$ cat config.mk
export PLATFORM = ihp-sg13g2
export DESIGN_NAME = mux4_rr_feeder
export DESIGN_NICKNAME = d
export VERILOG_FILES = /design/src/rtl/mux4_rr_feeder.sv
export SDC_FILE = /design/constraint.sdc
export NUM_CORES = 1
export LEC_CHECK = 0
export BUFFER_PORTS_ARGS = -buffer_cell sg13g2_buf_2
export CAP_MARGIN = 20
export CORE_MARGIN = 24
export CORE_UTILIZATION = 30
export CTS_CLUSTER_SIZE = 8
export DETAILED_ROUTE_END_ITERATION = 6
export SYNTH_ARGS = -nofsm -noshare
export SYNTH_HDL_FRONTEND = slang
export SYNTH_SLANG_ARGS = --single-unit
export TNS_END_PERCENT = 1
$ cat constraint.sdc
create_clock -name clk -period 1 [get_ports clk]
set_input_delay 0.1 -clock clk [delete_from_list [all_inputs] [get_ports clk]]
set_output_delay 0.1 -clock clk [all_outputs]
set_load 0.05 [all_outputs]
$ cat src/rtl/mux4_rr_feeder.sv
// mux4_rr_feeder: buffers one word per channel from four valid/ready inputs and
// presents them to a 4-to-1 mux with a registered round-robin select.
//   clk, rst_n         : clock, asynchronous active-low reset
//   in_valid/in_ready  : per-channel input handshake (in_ready = ~full)
//   in_data0..3        : channel input words
//   d0..d3             : channel holding registers, wired to the mux data inputs
//   sel                : registered mux select
//   out_valid/out_ready: handshake for the word at d[sel]
module mux4_rr_feeder #(
    parameter int W = 2
) (
    input  logic         clk,
    input  logic         rst_n,
    input  logic [3:0]   in_valid,
    input  logic [W-1:0] in_data0,
    input  logic [W-1:0] in_data1,
    input  logic [W-1:0] in_data2,
    input  logic [W-1:0] in_data3,
    output logic [3:0]   in_ready,
    output logic [W-1:0] d0,
    output logic [W-1:0] d1,
    output logic [W-1:0] d2,
    output logic [W-1:0] d3,
    output logic [1:0]   sel,
    output logic         out_valid,
    input  logic         out_ready
);
    typedef enum logic {IDLE, PRESENT} state_t;

    state_t       state_q;
    logic [3:0]   full_q, full_d, in_fire, clr, cand;
    logic [W-1:0] data_q [4];
    logic [W-1:0] in_data [4];
    logic [1:0]   sel_q, last_q, base, pick;
    logic         out_fire;

    assign in_data[0] = in_data0;
    assign in_data[1] = in_data1;
    assign in_data[2] = in_data2;
    assign in_data[3] = in_data3;
    assign d0 = data_q[0];
    assign d1 = data_q[1];
    assign d2 = data_q[2];
    assign d3 = data_q[3];
    assign sel = sel_q;
    assign out_valid = state_q == PRESENT;
    assign in_ready = ~full_q;
    assign in_fire = in_valid & ~full_q;
    assign out_fire = out_valid & out_ready;
    // the word being consumed is freed and is no longer a candidate this cycle
    assign clr = out_fire ? 4'b0001 << sel_q : 4'b0000;
    assign cand = full_q & ~clr;
    assign full_d = cand | in_fire;
    // rotate from the channel just served, otherwise from the last grant
    assign base = out_fire ? sel_q : last_q;

    // walk the offsets from farthest to nearest so the nearest candidate wins
    always_comb begin
        pick = base;
        for (int k = 4; k >= 1; k--) begin
            pick = cand[base + 2'(k)] ? base + 2'(k) : pick;
        end
    end

    always_ff @(posedge clk or negedge rst_n) begin
        if (!rst_n) begin
            state_q <= IDLE;
            full_q  <= 4'b0000;
            sel_q   <= 2'd0;
            last_q  <= 2'd3;
            for (int n = 0; n < 4; n++) data_q[n] <= '0;
        end else begin
            full_q <= full_d;
            for (int n = 0; n < 4; n++) if (in_fire[n]) data_q[n] <= in_data[n];
            if (out_fire) last_q <= sel_q;
            if (state_q == IDLE || out_fire) begin
                state_q <= |cand ? PRESENT : IDLE;
                if (|cand) sel_q <= pick;
            end
        end
    end
endmodule

* Word-level counts from Yosys, hierarchy flattened
Cells that the tools add are included.
** Word-level totals
- Register bits :: 17
- Bits in latches :: 0
- RAM bits :: 0
- Memory bits (read-only) :: 0
- Bits of input ports :: 15
- Output and inout bits :: 15
- Word-level logic and storage cells :: 37
- Memories kept :: 0
** Cells by class
- Add/sub/neg operators :: 3
- Multiply operators :: 0
- Divide/modulo/power cells :: 0
- Order comparisons :: 3
- Equality and inequality tests :: 0
- Shift-type cells :: 1
- Mux-type cells :: 12
- Bitwise logic cells :: 7
- Reductions and logical operators :: 3
** Operators by type and width (count)
- $lt 2x3->1 const B :: 3
- $and 4x4->4 :: 2
- $mux 2 :: 4
- $not 4->4 :: 2
- $bmux 1 s2 :: 3
- $add 2x2->2 const B :: 2
- $mux 1 :: 4
- $mux 4 :: 1
- $or 4x4->4 :: 1
- $reduce_or 4->1 :: 1
- $shl 1x2->4 const A :: 1
- $add 2x1->2 const B :: 1
- $reduce_and 2->1 :: 1
- $and 1x1->1 :: 1
- $logic_or 1x1->1 :: 1
- $not 1->1 :: 1

* Depth between registers and ports, before layout
Gate-level depths: netlist of run 1.
- Word-level depth :: 9
- Gate-level depth with buffers :: 6
- Gate-level depth less buffers :: 6

* Worst setup path before layout of run 1
OpenSTA, ideal clock, no wires.
- Kind :: register -> register
- Start :: register state_q, in the netlist out_valid
- End :: register sel_q[0], in the netlist sel[0]
- Library setup time :: 124 ps
- Arrival :: 1067 ps
- Data required time :: 876 ps
- Path slack :: -191 ps
- Cell stages (with the launch flop) :: 7
- Buffers on the path :: 0
- Clock period less this slack :: 1191 ps
- Cells stage by stage :: dfrbpq_1 -> nand3_1 -> o21ai_1 -> nand2b_1 -> and3_1 -> o21ai_1 -> mux2_1
** Between the ends
- Word-level cells in the longest chain between the ends :: 9
- Elaborated cells on any way between the ends :: 21
- Classes of those cells :: add/sub: 3; mux: 11; bitwise: 4; reduce/logical: 3
** Ends and longest elaborated chain
- start, declared :: line 30 : state_t state_q;
- start signal, assigned :: line 77 : state_q <= |cand ? PRESENT : IDLE;
- parallel branches: the longest is 9 deep, another holds $add 2x2->2
- end signal, assigned :: line 78 : if (|cand) sel_q <= pick;
- end, declared :: line 34 : logic [1:0] sel_q, last_q, base, pick;
Several ways; the timed one is not identified. The select of a mux whose other input is x is not followed.
A chain may end at the register's enable or synchronous reset.

* Worst setup path in the final report of run 1
Same ends and word-level chain as after synthesis.

==> summary.md, run 1 <==
| Metric | Value |
|---|---|
| Status | complete, but fails checks |
| Failing checks | setup timing |
| Hold path startpoint | in_valid[3] |
| Drt via density | around 5.3 |
| Fin. Hold Viols | 0 |
| Critical path type | reg2reg |
| CTS tree | done |
| Worst-Skew Late Latency | approximately 0.19 ns |
| Pins over their slew limit | 0 |
| First-pass DRT Iterations | 4 |
| # H-tree levels | 2 |
| Die H | 117 um |
| Cell taking the most area after synthesis | dfrbpq_1 |
| Die Width | 117 um |
| Fmax | 0.928 GHz |
| Cell chain of the critical path | nand3_1 -> o21ai_1 -> buf_2 -> buf_1 -> nor2b_2 -> nor3_2 -> o21ai_1 -> mux2_1 |
| Final instance area | 0.00197 mm^2 |
| # fillers | roughly 270 |
| Synth warn | 1 |
| Post-DRT Antenna Nets | 0 |
| Routability cong. | 0.558 |
| Tap Count | 0 |
| Yosys top cell area share | 58.3% |
| Crit-path max FO | 4 |
| Ys flop type | dfrbpq_1 |
| Initial Utilization | 32.4% |
| Startpoint types | flop |
| ANT cells | 0 |
| Total track usage | 3.48% |
| Most numerous cell in the Yosys netlist | dfrbpq_1 |
| Num CTS Buffers | 5 |
| Worst r2r src | out_valid$_DFFE_PN0P_ |
| Wirelength per Cell | around 24 um |
| Total nets after synthesis | between 90 and 100 |
| Vias in the first global route | 770 |
| Clk_skew | 0.00214 ns |
| Worst Reg-to-Reg Cells | 8 |
| Clock Pin Slew Worst Setup and Hold Paths | 0.05 ns |
| Synth Instances | 76 |
| R2R Path End | sel[0]$_DFFE_PN0P_ |
| DRT iter0 DRCs | 58 |
| Gr ovfl total | 0 |
| Layout Nets | 152 |
| Min-Delay Path Depth | 3 |
| Max_cap viols | 0 |
| RSZ-0062 raised after global routing | yes |
| Req. time, crit path | 1.08 ns |
| Clock tree buffer depth | 2 |
| Core area | 0.00441 mm^2 |
| Initial antenna violation count | 0 |
| Port buffer count | 29 |
| Final period utilization | 108% |
| Max-slew headroom | 91.6% |
| # setup viols final | 2 |
| Worst EP arrival | 1.16 ns |
| PwrDens | 1700 mW/mm^2 |
| Pins over their fanout limit | 0 |
| Slowest-stage cell, CP | dfrbpq_2 |
| Post-route DRC | 0 |
| Area of the multi-input gates | 557 um^2 |
| HPWL Detailed | 2630 um |
| Hold Slack | slightly above 0.09 ns |
| Final Util | 44.5% |
| Lkg Pwr | 164 nW |
| #FFs+latches synth | 17 |
| WP buf/inv | 2 |
| Count of cell types in the netlist | 15 |
| Commonest cells in the netlist | 17 x dfrbpq_1, 11 x inv_1, 11 x mux2_1 |
| R2R setup slack | -0.08 ns |
| CP startpoint | out_valid$_DFFE_PN0P_ |
| Die footprint | 0.0137 mm^2 |
| Most used cell, CP | o21ai_1 |
| Kind of cell adding the most delay to the critical path | simple AND/OR/NAND/NOR gates |
| I/O Pins | 30 |
| Area grow syn2layout | 37.6% |
| Worst VDD drop | 5.41 mV |
| Cell area after synthesis | 0.00143 mm^2 |
| Top cells by area, synth | dfrbpq_1 58%, mux2_1 14%, o21ai_1 6.4% |
| # rows | 17 |
| Syn avg cell area | 18.8 um^2 |
| Hold buffers post-CTS | 0 |
| Setup crit end kind | flop |
| Placed cell area | 0.00181 mm^2 |
| Clk sinks | 17 |
| Final Worst Setup Slack | -0.0770 ns |
| Vias | 734 |
| Slew @ Worst Pin | 0.212 ns |
| Hold EP | full_q[3]$_DFF_PN0_ |
| Hold crit path type | in2reg |
| First-pass GRT wire length | 5080 um |
| Reg area | 838 um^2 |
| Ratio of cells with drive above 1 in the final layout | 31.9% |
| Total wire length | 3380 um |
| Largest net degree at the start of global routing | 9 |
| Register area share after synthesis | 58.3% |
| Root Buffer Master | buf_2 |
| Slowest stage delay, CP | 0.21 ns |
| Final Critical Period | around 1.1 ns |
[how the worst max path moves through the flow]
| stage | endpoint | slack (ns) | depth (start not counted) |
|---|---|---|---|
| finish | sel[0]$_DFFE_PN0P_ | -0.08 | 8 |
| CTS | sel[1]$_DFFE_PN0P_ | -0.03 | 6 |
| global placement | sel[0]$_DFFE_PN0P_ | -0.03 | 6 |
| detailed placement | sel[0]$_DFFE_PN0P_ | -0.08 | 6 |
| floorplan | sel[0]$_DFFE_PN0P_ | -0.09 | 6 |
| global route | sel[1]$_DFFE_PN0P_ | -0.16 | 6 |
[registers in the layout, indices dropped and copies added, names as in the netlist]
name       cells
d0             2
d1             2
d2             2
d3             2
full_q         4
last_q         2
out_valid      1
sel            2
[timing repair]
action,CTS,global route
setup buffers,7,2
setup endpoints to repair,2,3
pin swaps,6,3
resized for setup,3,1
[layout make-up]
| type | count | share of cell area (%) |
|---|---|---|
| Clock inverter | 3 | 0.831 |
| Clock buffer | 5 | 2.31 |
| Inverter | 11 | 3.05 |
| Sequential cell | 17 | 42.7 |
| Multi-Input combinational cell | 48 | 28.3 |
| Timing Repair Buffer | 54 | 22.8 |
[cell families after synthesis]
logic type | share of synthesized area, %
multiplexers | 15.4
buffers and inverters | 4.19
AND/OR/NAND/NOR | 13.9
AO/OA/AOI/OAI | 8.26
flip-flops | 58.3
[per-stage QoR]
stage | setup slack (ns) | power (mW) | instances | TNS, ns
CTS | -0.0319 | 3.30 | 136 | -0.0629
detailed placement | -0.0758 | 2.94 | 121 | -0.137
global route | -0.162 | 3.53 | 138 | -0.395
finish | -0.0770 | 3.34 | 138 | -0.154
global placement | -0.0318 | 2.91 | 121 | -0.0563
floorplan | -0.0855 | 2.44 | 76 | -0.152
[placed cells by master (no fill, tap or decap)]
master    synthesis  routed
nor2b_2           0       1
buf_2             0      36
nand3_1           2       2
a21oi_1           3       1
nor2_1            6       6
nor3_2            0       1
and2_1            1       1
nand3b_1          1       1
a21oi_2           0       2
mux2_1           11      11
dfrbpq_2          0       3
o21ai_1          10      10
dfrbpq_1         17      14
nor2b_1           2       1
buf_1             0      23
and3_1            1       1
nand2b_1          5       5
mux2_2            1       1
nand2_1           4       4
inv_1            11      14
[routing by layer]
layer   global-route usage, %  vias up  wire length (um)
Metal1                      -      387                 -
Metal2                   9.27      327              1920
Metal3                   5.02       20              1390
Metal4                  0.135        0                73
Metal5                      0        -                 0
[power breakdown]
part | total [mW] | internal [mW] | switching (mW)
clock network | 0.262 | 0.108 | 0.154
logic | 1.59 | 0.637 | 0.956
registers | 1.48 | 1.35 | 0.129
[worst min-delay path, cell delays in order]
cell     delay [ns]
buf_2          0.06
inv_1          0.04
o21ai_1        0.05
Power figures use the tool's default switching activity.
==> run 2: changes to the inputs <==
==> constraint.sdc (replaced) <==
create_clock -name clk -period 1 [get_ports clk]
set_input_delay 0.1 -clock clk [delete_from_list [all_inputs] [get_ports clk]]
set_output_delay 0.1 -clock clk [all_outputs]
set_load 0.1 [all_outputs]
==> summary.md, run 2 (synthesis results as in run 1) <==
| Metric | Value |
|---|---|
| Status | complete, but fails checks |
| Failing checks | setup timing |
| PwrDens | between 1500 and 2000 mW/mm^2 |
| Final Critical Period | 1.09 ns |
| Kind of cell adding the most delay to the critical path | multiplexers |
| Tap Count | 0 |
| First-pass DRT Iterations | 4 |
| Fin. Hold Viols | 0 |
| Slowest-stage cell, CP | dfrbpq_2 |
| DR WL Metal3 | 1450 um |
| GR peak layer | Metal2 |
| Setup crit end kind | flop |
| Reg with most FFs | full_q |
| Largest net degree at the start of global routing | 9 |
| Max-slew headroom | 91.0% |
| Clock tree buffer depth | 2 |
| Crit-path max FO | 4 |
| Hold path startpoint | in_valid[3] |
| Pre-CTS setup slack | -0.0595 ns |
| Port buffer count | 29 |
| Die H | around 120 um |
| WP buf/inv | 0 |
| Startpoint types | flop |
| Clock Pin Slew Worst Setup and Hold Paths | 0.06 ns |
| Placed cell area | 0.00180 mm^2 |
| Layout Nets | ~150 |
| ANT cells | 0 |
| Post-route DRC | 0 |
| Metal3 GRT Util | 5.44% |
| Worst Reg-to-Reg Cells | 6 |
| Area grow syn2layout | 35.6% |
| Worst-Skew Late Latency | 0.19 ns |
| Hold EP | full_q[3]$_DFF_PN0_ |
| Clk_skew | about 0.0034 ns |
| Num CTS Buffers | 5 |
| Total track usage | 3.40% |
| Core area | 0.00441 mm^2 |
| Wirelength per Cell | 23.3 um |
| DRT iter0 DRCs | 44 |
| Vias in the first global route | about 730 |
| Commonest non-fill, non-tap cell in the layout | buf_2 |
| Gr ovfl total | 0 |
| Wire length on Metal4 | 101 um |
| RSZ-0062 raised after global routing | yes |
| R2R setup slack | -0.09 ns |
| Worst r2r src | out_valid$_DFFE_PN0P_ |
| Clk sinks | 17 |
| Max_cap viols | 0 |
| Hold buffers post-CTS | 0 |
| Routability cong. | 0.553 |
| CTS tree | done |
| Final Util | between 40% and 50% |
| Initial Utilization | ~32% |
| Req. time, crit path | around 1.1 ns |
| Die Width | 117 um |
| Final Worst Setup Slack | -0.0896 ns |
| Lkg Pwr | 164 nW |
| Hold crit path type | in2reg |
| Min-Delay Path Depth | 3 |
| Post-DRT Antenna Nets | 0 |
| Placed Cells | between 100 and 150 |
| Hold Slack | roughly 0.089 ns |
| Slew @ Worst Pin | 0.225 ns |
| R2R Path End | sel[1]$_DFFE_PN0P_ |
| # setup viols final | 3 |
| Ratio of cells with drive above 1 in the final layout | between 30 and 40% |
| Fmax | 0.918 GHz |
| Total wire length | between 3000 and 4000 um |
| Cell chain of the critical path | nand2_1 -> mux2_2 -> nor2b_1 -> a21oi_1 -> mux2_1 -> mux2_1 |
| I/O Pins | 30 |
| Vias | 721 |
| # H-tree levels | 2 |
| Worst VDD drop | 4.76 mV |
| Die footprint | 0.0137 mm^2 |
| Critical path type | reg2reg |
| Initial antenna violation count | 0 |
| Most frequent cells in the layout | 37 x buf_2, 19 x buf_1, 14 x dfrbpq_1 |
| First-pass GRT wire length | 4900 um |
| # rows | 17 |
| Worst EP arrival | 1.16 ns |
| Root Buffer Master | buf_2 |
| Metal4 Track Usage GR | 0% |
| Largest register FFs | 4 |
| Final instance area | 0.00194 mm^2 |
| Non-filler cells, final | 135 |
| WL Metal2 | 1600 um |
| Most used cell, CP | mux2_1 |
| Drt via density | 5.34 |
| Pins over their slew limit | 0 |
| Final period utilization | 109% |
| Slowest stage delay, CP | between 0.2 and 0.25 ns |
| Pins over their fanout limit | 0 |
| Metal2 Usage GRT | 8.53% |
| HPWL Detailed | about 2600 um |
run 2: cell types whose count changed in the layout (fill, tap and decap cells not counted):
| cell | before | now |
|---|---|---|
| buf_1 | 23 | 19 |
| a21oi_1 | 1 | 3 |
| a21oi_2 | 2 | 0 |
| buf_2 | 36 | 37 |
| inv_1 | 14 | 13 |
| inv_2 | 0 | 1 |
run 2: power breakdown:
part           internal [mW]  switching (mW)  total [mW]
Combinational          0.619            1.41        2.03
Clock                  0.108           0.155       0.263
Sequential              1.35           0.129        1.48
run 2: how the worst max path moves through the flow:
stage          cells past startpoint                  start                  to
6_report                           6  out_valid$_DFFE_PN0P_  sel[1]$_DFFE_PN0P_
5_1_grt                            6  out_valid$_DFFE_PN0P_  sel[0]$_DFFE_PN0P_
4_1_cts                            7     sel[0]$_DFFE_PN0P_  sel[1]$_DFFE_PN0P_
3_5_place_dp                       7  out_valid$_DFFE_PN0P_  sel[0]$_DFFE_PN0P_
3_3_place_gp                       5     sel[0]$_DFFE_PN0P_  sel[1]$_DFFE_PN0P_
2_1_floorplan                      6  out_valid$_DFFE_PN0P_  sel[0]$_DFFE_PN0P_
run 2: worst register-to-register path, stage by stage (launching register included):
cell	delay [ns]
dfrbpq_2	0.21
nand2_1	0.10
mux2_2	0.19
nor2b_1	0.16
a21oi_1	0.06
mux2_1	0.13
mux2_1	0.12
run 2: per-layer routing:
metal	vias up	part of all wire, %
Metal5	-	0
Metal4	0	3.2
Metal3	21	46
Metal2	318	51
Metal1	382	-
run 2: stage by stage:
stage               setup TNS [ns]  total power, mW
finish                      -0.217             3.77
global route                -0.475             3.96
CTS                         -0.153             3.76
detailed placement          -0.103             3.42
global placement           -0.0711             3.40
floorplan                   -0.363             2.94
run 2: area by class of cell:
| cell class | instances | area (um^2) |
|---|---|---|
| fillers | 278 | 2470 |
| flip-flops and latches | 17 | 838 |
| multi-input cells | 48 | 546 |
| repair buffers | 51 | 428 |
| inverters | 11 | 61.7 |
| clock buffers | 5 | 45.4 |
| clock inverters | 3 | 16.3 |
run 2: repair_timing:
item / 4_1_cts / 5_1_grt
pin swaps: 5 / 5
gates resized for setup: 2 / 2
setup buffers: 6 / 2
endpoints found under the setup margin: 2 / 4
